[src/rtl/cpu_run_ctrl.sv]
// rtl/cpu_run_ctrl.sv - run/halt/single-step pipeline clock-enable controller
//
// A free-running prescaler produces a slow tick. Each tick becomes a one-cycle
// pipeline clock-enable, gated by a HALT/RUN/STEP state machine and a PC breakpoint.
//
// Ports:
//   clk        in   1      system clock, rising edge
//   reset      in   1      asynchronous active-high reset
//   run_req    in   1      pulse: enter free-run
//   halt_req   in   1      pulse: stop (highest priority)
//   step_req   in   1      pulse: advance exactly one pipeline cycle
//   bp_en      in   1      breakpoint enable (level)
//   bp_addr    in   PC_W   breakpoint address
//   pc         in   PC_W   current IF-stage PC
//   cpu_en     out  1      pipeline clock-enable, one clk per advanced cycle
//   state      out  2      00=HALT 01=RUN 10=STEP
//   bp_hit     out  1      sticky: RUN stopped on breakpoint
//   cycle_cnt  out  CYC_W  cpu_en pulses issued since reset (wraps)

module cpu_run_ctrl #(
  parameter int unsigned DIV   = 50000,
  parameter int unsigned PC_W  = 32,
  parameter int unsigned CYC_W = 32
) (
  input  logic             clk,
  input  logic             reset,
  input  logic             run_req,
  input  logic             halt_req,
  input  logic             step_req,
  input  logic             bp_en,
  input  logic [PC_W-1:0]  bp_addr,
  input  logic [PC_W-1:0]  pc,
  output logic             cpu_en,
  output logic [1:0]       state,
  output logic             bp_hit,
  output logic [CYC_W-1:0] cycle_cnt
);

  typedef enum logic [1:0] {
    ST_HALT = 2'b00,
    ST_RUN  = 2'b01,
    ST_STEP = 2'b10
  } state_t;

  localparam logic [15:0] CNT_LAST = 16'(DIV - 1);

  logic [15:0]      r_cnt;
  state_t           r_state;
  logic             r_skip;
  logic             r_cpu_en;
  logic             r_bp_hit;
  logic [CYC_W-1:0] r_cycle_cnt;

  logic w_tick;
  logic w_bp_stop;
  logic w_go;
  logic w_pulse;

  assign w_tick    = (r_cnt == CNT_LAST);
  // skip masks the breakpoint for the first tick after entering RUN so that
  // execution can resume from a PC sitting on bp_addr.
  assign w_bp_stop = bp_en & (pc == bp_addr) & ~r_skip;
  assign w_go      = (r_state == ST_STEP) | ((r_state == ST_RUN) & ~w_bp_stop);
  assign w_pulse   = w_tick & w_go & ~halt_req;

  // Prescaler runs in every state; requests never realign it.
  always_ff @(posedge clk or posedge reset) begin
    if (reset) begin
      r_cnt <= 16'd0;
    end else if (w_tick) begin
      r_cnt <= 16'd0;
    end else begin
      r_cnt <= r_cnt + 16'd1;
    end
  end

  always_ff @(posedge clk or posedge reset) begin
    if (reset) begin
      r_state     <= ST_HALT;
      r_skip      <= 1'b0;
      r_cpu_en    <= 1'b0;
      r_bp_hit    <= 1'b0;
      r_cycle_cnt <= '0;
    end else begin
      r_cpu_en <= w_pulse;
      if (w_pulse) begin
        r_cycle_cnt <= r_cycle_cnt + CYC_W'(1);
      end

      if (halt_req) begin
        r_state <= ST_HALT;
      end else begin
        case (r_state)
          ST_HALT: begin
            if (run_req) begin
              r_state  <= ST_RUN;
              r_skip   <= 1'b1;
              r_bp_hit <= 1'b0;
            end else if (step_req) begin
              r_state  <= ST_STEP;
              r_bp_hit <= 1'b0;
            end
          end
          ST_STEP: begin
            // The single pulse is issued on this tick; breakpoint is ignored.
            if (w_tick) begin
              r_state <= ST_HALT;
            end
          end
          ST_RUN: begin
            if (w_tick) begin
              if (w_bp_stop) begin
                r_state  <= ST_HALT;
                r_bp_hit <= 1'b1;
              end else begin
                r_skip <= 1'b0;
              end
            end
          end
          default: begin
            r_state <= ST_HALT;
          end
        endcase
      end
    end
  end

  assign cpu_en    = r_cpu_en;
  assign state     = r_state;
  assign bp_hit    = r_bp_hit;
  assign cycle_cnt = r_cycle_cnt;

endmodule
[config.mk]
export PLATFORM = ihp-sg13g2
export DESIGN_NAME = cpu_run_ctrl
export DESIGN_NICKNAME = d
export VERILOG_FILES = /design/src/rtl/cpu_run_ctrl.sv
export SDC_FILE = /design/constraint.sdc
export NUM_CORES = 1
export LEC_CHECK = 0
export ABC_AREA = 1
export BUFFER_PORTS_ARGS = -buffer_cell sg13g2_buf_2
export CAP_MARGIN = 30
export CORE_ASPECT_RATIO = 0.8
export CORE_MARGIN = 20
export CORE_UTILIZATION = 35
export DETAILED_ROUTE_END_ITERATION = 7
export GPL_TIMING_DRIVEN = 0
export SLEW_MARGIN = 15
export SYNTH_ARGS = -nofsm -noshare
export SYNTH_HDL_FRONTEND = slang
export SYNTH_SLANG_ARGS = --single-unit
export TNS_END_PERCENT = 30
[constraint.sdc]
create_clock -name clk -period 1.9 [get_ports clk]
set_clock_uncertainty 0.15 [all_clocks]
set_input_delay 0.38 -clock clk [delete_from_list [all_inputs] [get_ports clk]]
set_output_delay 0.38 -clock clk [all_outputs]
set_load 0.02 [all_outputs]
# Word-level counts from Yosys, hierarchy flattened
# Cells that the tools add are included.
[totals] reg_bits=53 inputBits=70 out_inout_bits=36 wordCells=52
[op_classes] addsub=2 n_eq_ne=13 n_mux=17 bitwise=9 reduce_logical=5
[ops] cell="$add A32 B1 Y32 const B" count=1
[ops] cell="$eq A32 B32 Y1" count=1
[ops] cell="$add A16 B1 Y16 const B" count=1
[ops] cell="$eq A16 B16 Y1 const B" count=1
[ops] cell="$mux W16" count=1
[ops] cell="$mux W2" count=6
[ops] cell="$ne A3 B3 Y1 const B" count=4
[ops] cell="$reduce_and A5 Y1" count=2
[ops] cell="$ne A2 B2 Y1 const B" count=4
[ops] cell="$mux W1" count=7
[ops] cell="$pmux W2 S3" count=1
[ops] cell="$and A1 B1 Y1" count=5
[ops] cell="$ne A4 B4 Y1 const B" count=1
[ops] cell="$pmux W1 S2" count=2
[ops] cell="$reduce_and A4 Y1" count=1
[ops] cell="$not A1 Y1" count=3
[ops] cell="$eq A2 B1 Y1 const B" count=1
[ops] cell="$eq A2 B2 Y1 const B" count=1
[ops] cell="$logic_not A2 Y1" count=1
[ops] cell="$reduce_bool A2 Y1" count=1
[ops] cell="$or A1 B1 Y1" count=1

# Longest topological paths before layout
# Gate-level depths: netlist of the first run.
[logic_depth] depth_word=8 mapped_depth=16

# Worst setup path after synthesis of the first run
# OpenSTA, ideal clock, no wires.
[synth_timing] kind="register to register" from="register r_cycle_cnt[0] (netlist: cycle_cnt[0])" to="register r_cycle_cnt[31] (netlist: cycle_cnt[31])" arrival_time_ns=1.391 required_time_ns=1.622 path_slack_ns=0.231 path_stages_with_launch=10 synth_period_minus_slack_ns=1.669 cell_sequence="dfrbpq_1 -> nand2_1 -> nor4_2 -> nand2_1 -> nor3_1 -> nand3b_1 -> nor2b_1 -> nand4_1 -> nor3_2 -> xnor2_1"
[synth_via] elab_chain_cells=1
[synth_rtl] element="from (decl)" line_no="52" source="logic [CYC_W-1:0] r_cycle_cnt;"
[synth_rtl] element="from (signal assigned)" line_no="87" source="r_cycle_cnt <= r_cycle_cnt + CYC_W'(1);"
[synth_rtl] element="$add A32 B1 Y32" line_no="87"
# No other way between the ends.
# A chain may end at the register's enable or synchronous reset.

# Worst setup path in the final report of the first run
[layout_timing] from="register r_cnt[1]" to="register r_cnt[15]"
[layout_via] elab_chain_cells=2 word_cells_on_any_way=3
[layout_rtl] element="from (decl)" line_no="47" source="logic [15:0] r_cnt;"
[layout_rtl] element="from (signal assigned)" line_no="73" source="r_cnt <= r_cnt + 16'd1;"
[layout_rtl] element="$add A16 B1 Y16 or $eq A16 B16 Y1 (tied branches)" line_no="73, 59"
[layout_rtl] element="$mux W16 (*)" line_no="70" source="end else if (w_tick) begin"
# Mark *: on every way between the ends. The rest lies on a longest branch, timed or not.

==> results of run 1 <==
cells in the final DEF (no fill, tap or decap), drive strengths merged, types with 15 or more instances in the layout:
master / n
buf: 128
dfrbpq: 53
inv: 50
nand2: 42
nor2: 39
xnor2: 31
nand3: 24
nor2b: 19
a21oi: 17
xor2: 16
nor3: 15
kinds of logic after synthesis:
logic type / after synthesis / share of synthesized area [%]
and+or+nand+nor: 159 / 26.63
buffers and inverters: 47 / 4.940
DFF: 53 / 50.14
xor gates and xnor gates: 47 / 13.17
AOI/OAI and AO/OA: 29 / 5.115
routing by layer:
layer   vias to the layer above  part of all wire [%]  wire length (um)
Metal1                     1371                     -                 -
Metal2                     1132                    57              6175
Metal3                       17                    42              4494
Metal4                        0                  0.73                78
Metal5                        -                     0                 0
what timing repair did:
item	4_1_cts	5_1_grt
setup buffers	1	3
hold buffers	0	0
endpoints found under the setup margin	3	14
pin swaps	1	1
gates resized for setup	0	6
final cells by class:
cell class / count / area [um2] / share of cell area (%)
clock buffers: 9 / 130.6 / 2.039
multi-input cells: 235 / 2344 / 36.58
inverters: 47 / 257.6 / 4.020
flip-flops and latches: 53 / 2598 / 40.54
clock inverters: 3 / 16.33 / 0.2548
repair buffers: 119 / 1061 / 16.56
final timing paths:
kind | startpoint | to
max in group asynchronous | reset | cycle_cnt[17]$_DFFE_PP0P_
worst min register to register | r_cnt[0]$_DFF_PP0_ | r_cnt[0]$_DFF_PP0_
min in group asynchronous | reset | cycle_cnt[15]$_DFFE_PP0P_
worst max register to register | r_cnt[1]$_DFF_PP0_ | r_cnt[15]$_DFF_PP0_
worst max-delay path | r_cnt[1]$_DFF_PP0_ | r_cnt[15]$_DFF_PP0_
worst min-delay path | r_cnt[0]$_DFF_PP0_ | r_cnt[0]$_DFF_PP0_
metrics by stage:
| step | setup slack, ps | cells | util (%) | cell area, um2 |
|---|---|---|---|---|
| 6_report | 110.2 | 466 | 44.73 | 6408 |
| 3_5_place_dp | -57.68 | 450 | 43.30 | 6203 |
| 5_1_grt | -31.00 | 466 | 44.73 | 6408 |
| 3_3_place_gp | -179.5 | 440 | 42.79 | 6131 |
| 2_1_floorplan | 230.7 | 335 | - | 5178 |
| 4_1_cts | 45.43 | 463 | 44.43 | 6365 |
worst reg2reg max path: cells and delay by family, from the launching register on:
kind                      cells  stage delay [ps]
and+or+nand+nor              12             1190
DFF                           1              210
xor gates and xnor gates      1              120
state kept, by name, indices dropped and copies added, names as in the netlist:
register	flops
bp_hit	1
cpu_en	1
cycle_cnt	32
r_cnt	16
r_skip	1
state	2
power breakdown:
part	switching (uW)	internal [uW]
Clock	228	179
Sequential	18.2	1510
Combinational	137	113
==> impl_metrics.ini, run 1 <==
[route]
wl_per_cell_um = 23.07
num_vias = 2520
routed_via_density = 5.408
ant_nets = 0
drtIter0Drc = 59
firstDrtPassIters = 4
drt_wl_total_um = 10750
drc = 0

[layout]
insertedDiodeCount = 0
syn2layout_area_growth_pct = 23.76
fin_nets = 535
drive_gt1_share_pct = 28.54
fillers = 900

[floorplanning]
num_rows = 28
die-width_um = 176.0
die_h_um = 148.8
start_util_pct = 36.14
taps = 0
coreArea_um2 = 14330
die-area_um2 = 26190
io_pins = 106

[status]
status = complete, no violations

[timing]
slew_viol_final = 0
layout_min_cycle_time_ps = 1790
max_freq_mhz = 558.7
finalSetupViolations = 0
tns_ps = 0
finalCritPeriodShare_pct = 94.20
whs_ps = 114.3
slew_headroom_pct = 90.50
worst_slew_pin_slew_ps = 238.2
rsz0062_at_grt = yes
finalHoldViolations = 0
drv_fanout = 0

[synth]
netlist_top_cells_area = dfrbpq_1, xnor2_1, nor2_1
synth-main-ff-cell = dfrbpq_1
yosysTopAreaCell = dfrbpq_1
ys_seq_elements = 53
synth-seq-area-share_pct = 50.14
yosys.area.top_type_share_pct = 50.14
ys_warn_count = 1
ys_types = 22
syn-instance-count = 335
avgSynthCellArea_um2 = 15.46
synth_commonest_cells = dfrbpq_1, inv_1, nor2_1
synthesis.area_um2 = 5178
synth.most_common_cell = dfrbpq_1
synthesis.nets = 405

[clock_tree]
clkLatencyLatePin_ps = 230
cts_tree = done
root_buffer = buf_4
cts.path.max_buffers = 2
cts_buffers = 9
clk_pin_slew_ps = 50
cts_sinks = 53
h-tree-depth = 3

[placement]
port-buffer-count = 105
dp_hpwl_um = 9069
routabilityCongestion = 0.5259

[power]
fin_total_pwr_uw = 2192
cellPowerDensity_nw_per_um2 = 342.0
ir_drop_mv = 7.785
leakage_uw = 0.5191

[worst_setup_path]
path_buf_inv = 0
critPathLaunchType = flip-flop
r2r_slack_ps = 110
cp_cell_sequence = nand2_2 > nor2b_2 > nand2_2 > nor2b_2 > nand3_1 > nor2b_2 > nand2_2 > nor2b_2 > nand3_1 > nor2b_2 > nand3_1 > xnor2_1 > nor2_1
crit_cells = 13
critPathCaptureType = flip-flop
arrival_ps = 1760
crit_type = flip-flop to flip-flop
critPathMaxFanout = 4
cpLargestDelayFamily = simple AND/OR/NAND/NOR gates
critPathSlowestCell = dfrbpq_1
ff2ff_path_depth = 13
cp.required_ps = 1870
path_common_cell = nor2b_2
critPathMaxStageDelay_ps = 210

[global_routing]
grtUsagemetal4_pct = 0
grt.busiest_layer = Metal2
grtUsageTotal_pct = 5.606
metal3_usage_pct = 8.667
gr-usage-metal2_pct = 14.51
grt_pass1_wl_um = 16570
antenna_found_initial = 0
grt_max_degree = 9
overflow = 0
grt_pass1_vias = 2651

[run]
cap_violations = 0

[hold_path]
hold_path_class = flip-flop to flip-flop
min_path_cells = 1
No activity file was read; power rests on OpenSTA's default activity.
==> run 2, diff against run 1 <==
- clock period: 1.9 -> 2.22 ns (I/O delays scaled with it)
==> impl_metrics.ini, run 2 (same netlist as run 1, synthesis figures left out) <==
[timing]
rsz0062_at_grt = no
finalCritPeriodShare_pct = 88.69
drv_fanout = 0
tns_ps = 0
slew_viol_final = 0
finalSetupViolations = 0
max_freq_mhz = 507.9
layout_min_cycle_time_ps = 1969
worst_slew_pin_slew_ps = 308.6
slew_headroom_pct = 87.69
finalHoldViolations = 0

[route]
drc = 0
num_vias = 2503
firstDrtPassIters = 4
drtIter0Drc = 74
drt_wl_total_um = 10690
wl_metal4_um = 77
metal2Wirelength_um = 6123
routed_via_density = 5.418
wl_per_cell_um = 23.14
ant_nets = 0
wl_metal3_um = 4491

[placement]
routabilityCongestion = 0.5259
port-buffer-count = 105
dp_hpwl_um = 9069

[worst_setup_path]
critPathSlowestCell = nand4_1
r2r_end = cycle_cnt[31]$_DFFE_PP0P_
critPathMaxStageDelay_ps = 320
ff2ff_path_depth = 9
worstReg2RegStart = cycle_cnt[0]$_DFFE_PP0P_
crit_type = flip-flop to flip-flop
cp_cell_sequence = nand2_1 > nor4_2 > nand2_1 > nor3_1 > nand3b_1 > nor2b_1 > nand4_1 > nor3_2 > xnor2_1
path_buf_inv = 0
r2r_slack_ps = 250
path_common_cell = nand2_1
critPathMaxFanout = 4
critPathCaptureType = flip-flop
critPathLaunchType = flip-flop
cpLargestDelayFamily = simple AND/OR/NAND/NOR gates
arrival_ps = 1930
cp.required_ps = 2180

[floorplanning]
taps = 0
io_pins = 106
die_h_um = 148.8
num_rows = 28
coreArea_um2 = 14330
die-area_um2 = 26190
die-width_um = 176.0
start_util_pct = 36.14

[layout]
multiInputGateArea_um2 = 2326
largest_register_ff_count = 32
drive_gt1_share_pct = 27.27
regArea_um2 = 2596
layout_common_cells = buf_2, dfrbpq_1, inv_1, nor2_1, nand2_1
syn2layout_area_growth_pct = 22.63
fin_nets = 531
fillers = 899
insertedDiodeCount = 0
utilization_pct = 44.33
final_common_cell = buf_2

[clock_tree]
cts_resized = 0
cts_hold_buf = 0
root_buffer = buf_4
clkLatencyLatePin_ps = 230
h-tree-depth = 3
postCtsSetupBuffers = 0
cts_buffers = 9
cts_tree = done
cts_sinks = 53
cts.path.max_buffers = 2
clk_pin_slew_ps = 50

[power]
switching_share_pct = 17.40
power_switching_uw = 325.7
p_seq_share_pct = 70.0
cellPowerDensity_nw_per_um2 = 294.8
combPwrFrac_pct = 11.4
power_frac_clock_pct = 18.6
ir_drop_mv = 6.660
intPower_uw = 1546
leakage_uw = 0.5228

[hold_path]
whs_endpoint = r_cnt[2]$_DFF_PP0_
min_from = r_cnt[2]$_DFF_PP0_
min_path_cells = 1
hold_path_class = flip-flop to flip-flop

[status]
status = complete, no violations

[global_routing]
grt_pass1_vias = 2649
overflow = 0
grt_max_degree = 9
grtUsageTotal_pct = 5.598
grt_pass1_wl_um = 16540
antenna_found_initial = 0

[run]
cap_violations = 0
-- run 2: changes by cell type in the layout (fill, tap and decap cells not counted), sizes merged --
cell | before | now
buf | 128 | 124
-- run 2: worst max-delay path by stage --
stage,to,depth (start not counted),startpoint,slack (ps)
after floorplan,bp_hit$_DFFE_PP0P_,1,reset,490
after global placement,cycle_cnt[5]$_DFFE_PP0P_,2,reset,80
after detailed placement,cycle_cnt[26]$_DFFE_PP0P_,15,bp_addr[27],210
after CTS,cycle_cnt[31]$_DFFE_PP0P_,9,cycle_cnt[0]$_DFFE_PP0P_,240
after global routing,cycle_cnt[31]$_DFFE_PP0P_,9,cycle_cnt[0]$_DFFE_PP0P_,50
final,cycle_cnt[31]$_DFFE_PP0P_,9,cycle_cnt[0]$_DFFE_PP0P_,250
-- run 2: power groups by stage --
| stage | clock [uW] | sequential (uW) | combinational (uW) |
|---|---|---|---|
| 2_1_floorplan | 0 | 1340 | 108 |
| 3_3_place_gp | 0 | 1330 | 207 |
| 3_5_place_dp | 0 | 1330 | 216 |
| 4_1_cts | 359 | 1310 | 216 |
| 5_1_grt | 389 | 1310 | 239 |
| 6_report | 348 | 1310 | 213 |
-- run 2: cell type report --
type	instances	share of cell area, %
repair buffers	115	16.14
multi-input cells	235	36.63
inverters	47	4.029
clock inverters	3	0.2571
flip-flops and latches	53	40.89
clock buffers	9	2.057
-- run 2: metrics by stage --
stage	hold WS, ps	power (uW)	area, um2	setup WS [ps]	cells
detailed placement	123.2	1544	6203	205.4	450
finish	131.3	1872	6350	251.2	462
CTS	136.4	1887	6350	241.5	462
floorplan	107.8	1447	5178	490.2	335
global placement	117.8	1537	6131	76.48	440
global route	148.1	1940	6350	52.06	462
-- run 2: layer usage --
metal	share of wire, %	up-vias	track usage, %
Metal2	57	1125	14.47
Metal3	42	17	8.667
Metal4	0.72	0	0
Metal1	-	1361	-
Metal5	0	-	0
==> run 3, diff against run 2 <==
- CELL_PAD_IN_SITES_DETAIL_PLACEMENT: default -> 0
- CELL_PAD_IN_SITES_GLOBAL_PLACEMENT: default -> 1
- PLACE_DENSITY_LB_ADDON: default -> 0.1
==> impl_metrics.ini, run 3 (same netlist as run 1, synthesis figures left out) <==
[floorplanning]
die-area_um2 = 26190
io_pins = 106
die-width_um = 176.0
start_util_pct = 36.14
die_h_um = 148.8
coreArea_um2 = 14330
num_rows = 28
taps = 0

[route]
ant_nets = 0
firstDrtPassIters = 4
wl_metal3_um = 4552
metal2Wirelength_um = 6137
num_vias = 2424
drtIter0Drc = 45
drc = 0
routed_via_density = 5.247
wl_per_cell_um = 23.29
wl_metal4_um = 70
drt_wl_total_um = 10760

[clock_tree]
h-tree-depth = 3
cts.path.max_buffers = 2
clk_pin_slew_ps = 50
cts_tree = done
cts_buffers = 9
root_buffer = buf_4
cts_sinks = 53
clkLatencyLatePin_ps = 230
cts_hold_buf = 0

[layout]
syn2layout_area_growth_pct = 22.78
largest_register_ff_count = 32
fin_area_um2 = 6358
layout_common_cells = buf_2, dfrbpq_1, inv_1, nor2_1, nand2_1
final_common_cell = buf_2
fin_nets = 531
drive_gt1_share_pct = 27.49
insertedDiodeCount = 0
fillers = 943

[placement]
port-buffer-count = 105
post_dp_cell_area_um2 = 6196
routabilityCongestion = 0.5026
post-place-ws_ps = 176.9
dp_hpwl_um = 8983

[power]
cellPowerDensity_nw_per_um2 = 296.0
leakage_uw = 0.5163
ir_drop_mv = 1.952

[worst_setup_path]
crit_type = flip-flop to flip-flop
cpLargestDelayFamily = simple AND/OR/NAND/NOR gates
critPathMaxStageDelay_ps = 240
worstReg2RegStart = cycle_cnt[0]$_DFFE_PP0P_
path_common_cell = nand2_1
crit_cells = 10
r2r_slack_ps = 380
cp_cell_sequence = nand2_1 > nor4_2 > nand2_1 > nor3_1 > nand3b_1 > nor2b_1 > nand4_1 > buf_4 > nor3_2 > xnor2_1
critPathCaptureType = flip-flop
critPathLaunchType = flip-flop
cp.required_ps = 2170
path_buf_inv = 1
critPathMaxFanout = 4
critPathSlowestCell = dfrbpq_1
ff2ff_path_depth = 10
r2r_end = cycle_cnt[31]$_DFFE_PP0P_
arrival_ps = 1800

[global_routing]
antenna_found_initial = 0
overflow = 0
grt_pass1_vias = 2618
grt_pass1_wl_um = 16390
grt_max_degree = 9
grtUsageTotal_pct = 5.613

[timing]
finalCritPeriodShare_pct = 83.07
drv_fanout = 0
worst_slew_pin_slew_ps = 234.6
slew_headroom_pct = 90.64
max_freq_mhz = 542.3
rsz0062_at_grt = no
finalSetupViolations = 0
slew_viol_final = 0
layout_min_cycle_time_ps = 1844
finalHoldViolations = 0
tns_ps = 0
finalWorstSetupSlack_ps = 375.8

[hold_path]
whs_endpoint = r_cnt[2]$_DFF_PP0_
min_from = r_cnt[2]$_DFF_PP0_
min_path_cells = 1
hold_path_class = flip-flop to flip-flop

[status]
status = complete, no violations

[run]
cap_violations = 0
## run 3: metrics by stage
stage | hold WS, ps | power [uW] | util (%) | std cells
2_1_floorplan | 107.8 | 1447 | - | 335
3_5_place_dp | 124.7 | 1544 | 43.25 | 449
4_1_cts | 138.8 | 1907 | 44.28 | 461
6_report | 138.6 | 1882 | 44.38 | 462
3_3_place_gp | 120.4 | 1541 | 42.79 | 440
5_1_grt | 152.5 | 1959 | 44.38 | 462
## run 3: worst max path at each step
stage                                        start                        end  slack (ps)
final                     cycle_cnt[0]$_DFFE_PP0P_  cycle_cnt[31]$_DFFE_PP0P_         380
after floorplan                              reset         bp_hit$_DFFE_PP0P_         490
after detailed placement                    pc[20]  cycle_cnt[16]$_DFFE_PP0P_         180
after CTS                 cycle_cnt[1]$_DFFE_PP0P_  cycle_cnt[31]$_DFFE_PP0P_         210
after global placement                       reset   cycle_cnt[5]$_DFFE_PP0P_          30
after global routing      cycle_cnt[1]$_DFFE_PP0P_  cycle_cnt[30]$_DFFE_PP0P_         170
## run 3: what timing repair did
item	4_1_cts	5_1_grt
resized for setup	0	0
setup buffers	0	1
endpoints found under the setup margin	0	1
hold endpoints to repair	0	0
## run 3: area by class of cell
cell class	instances	area, um2	share of cell area [%]
clock buffer	9	130.6	2.055
clock inverter	3	16.33	0.2568
inverter	47	255.8	4.024
multi-input combinational	235	2326	36.59
sequential	53	2596	40.84
timing repair buffer	115	1032	16.24
## run 3: power by group
| group | switching [uW] | total [uW] | internal, uW |
|---|---|---|---|
| Sequential | 15.9 | 1310 | 1290 |
| Combinational | 115 | 211 | 96.3 |
| Clock | 206 | 360 | 154 |
| Total | 336 | 1880 | 1540 |
## run 3: layer usage
layer	up-vias	share of wire, %	GRT usage, %
Metal1	1363	-	-
Metal2	1048	57	14.49
Metal3	13	42	8.707
Metal4	0	0.65	0
Metal5	-	0	0
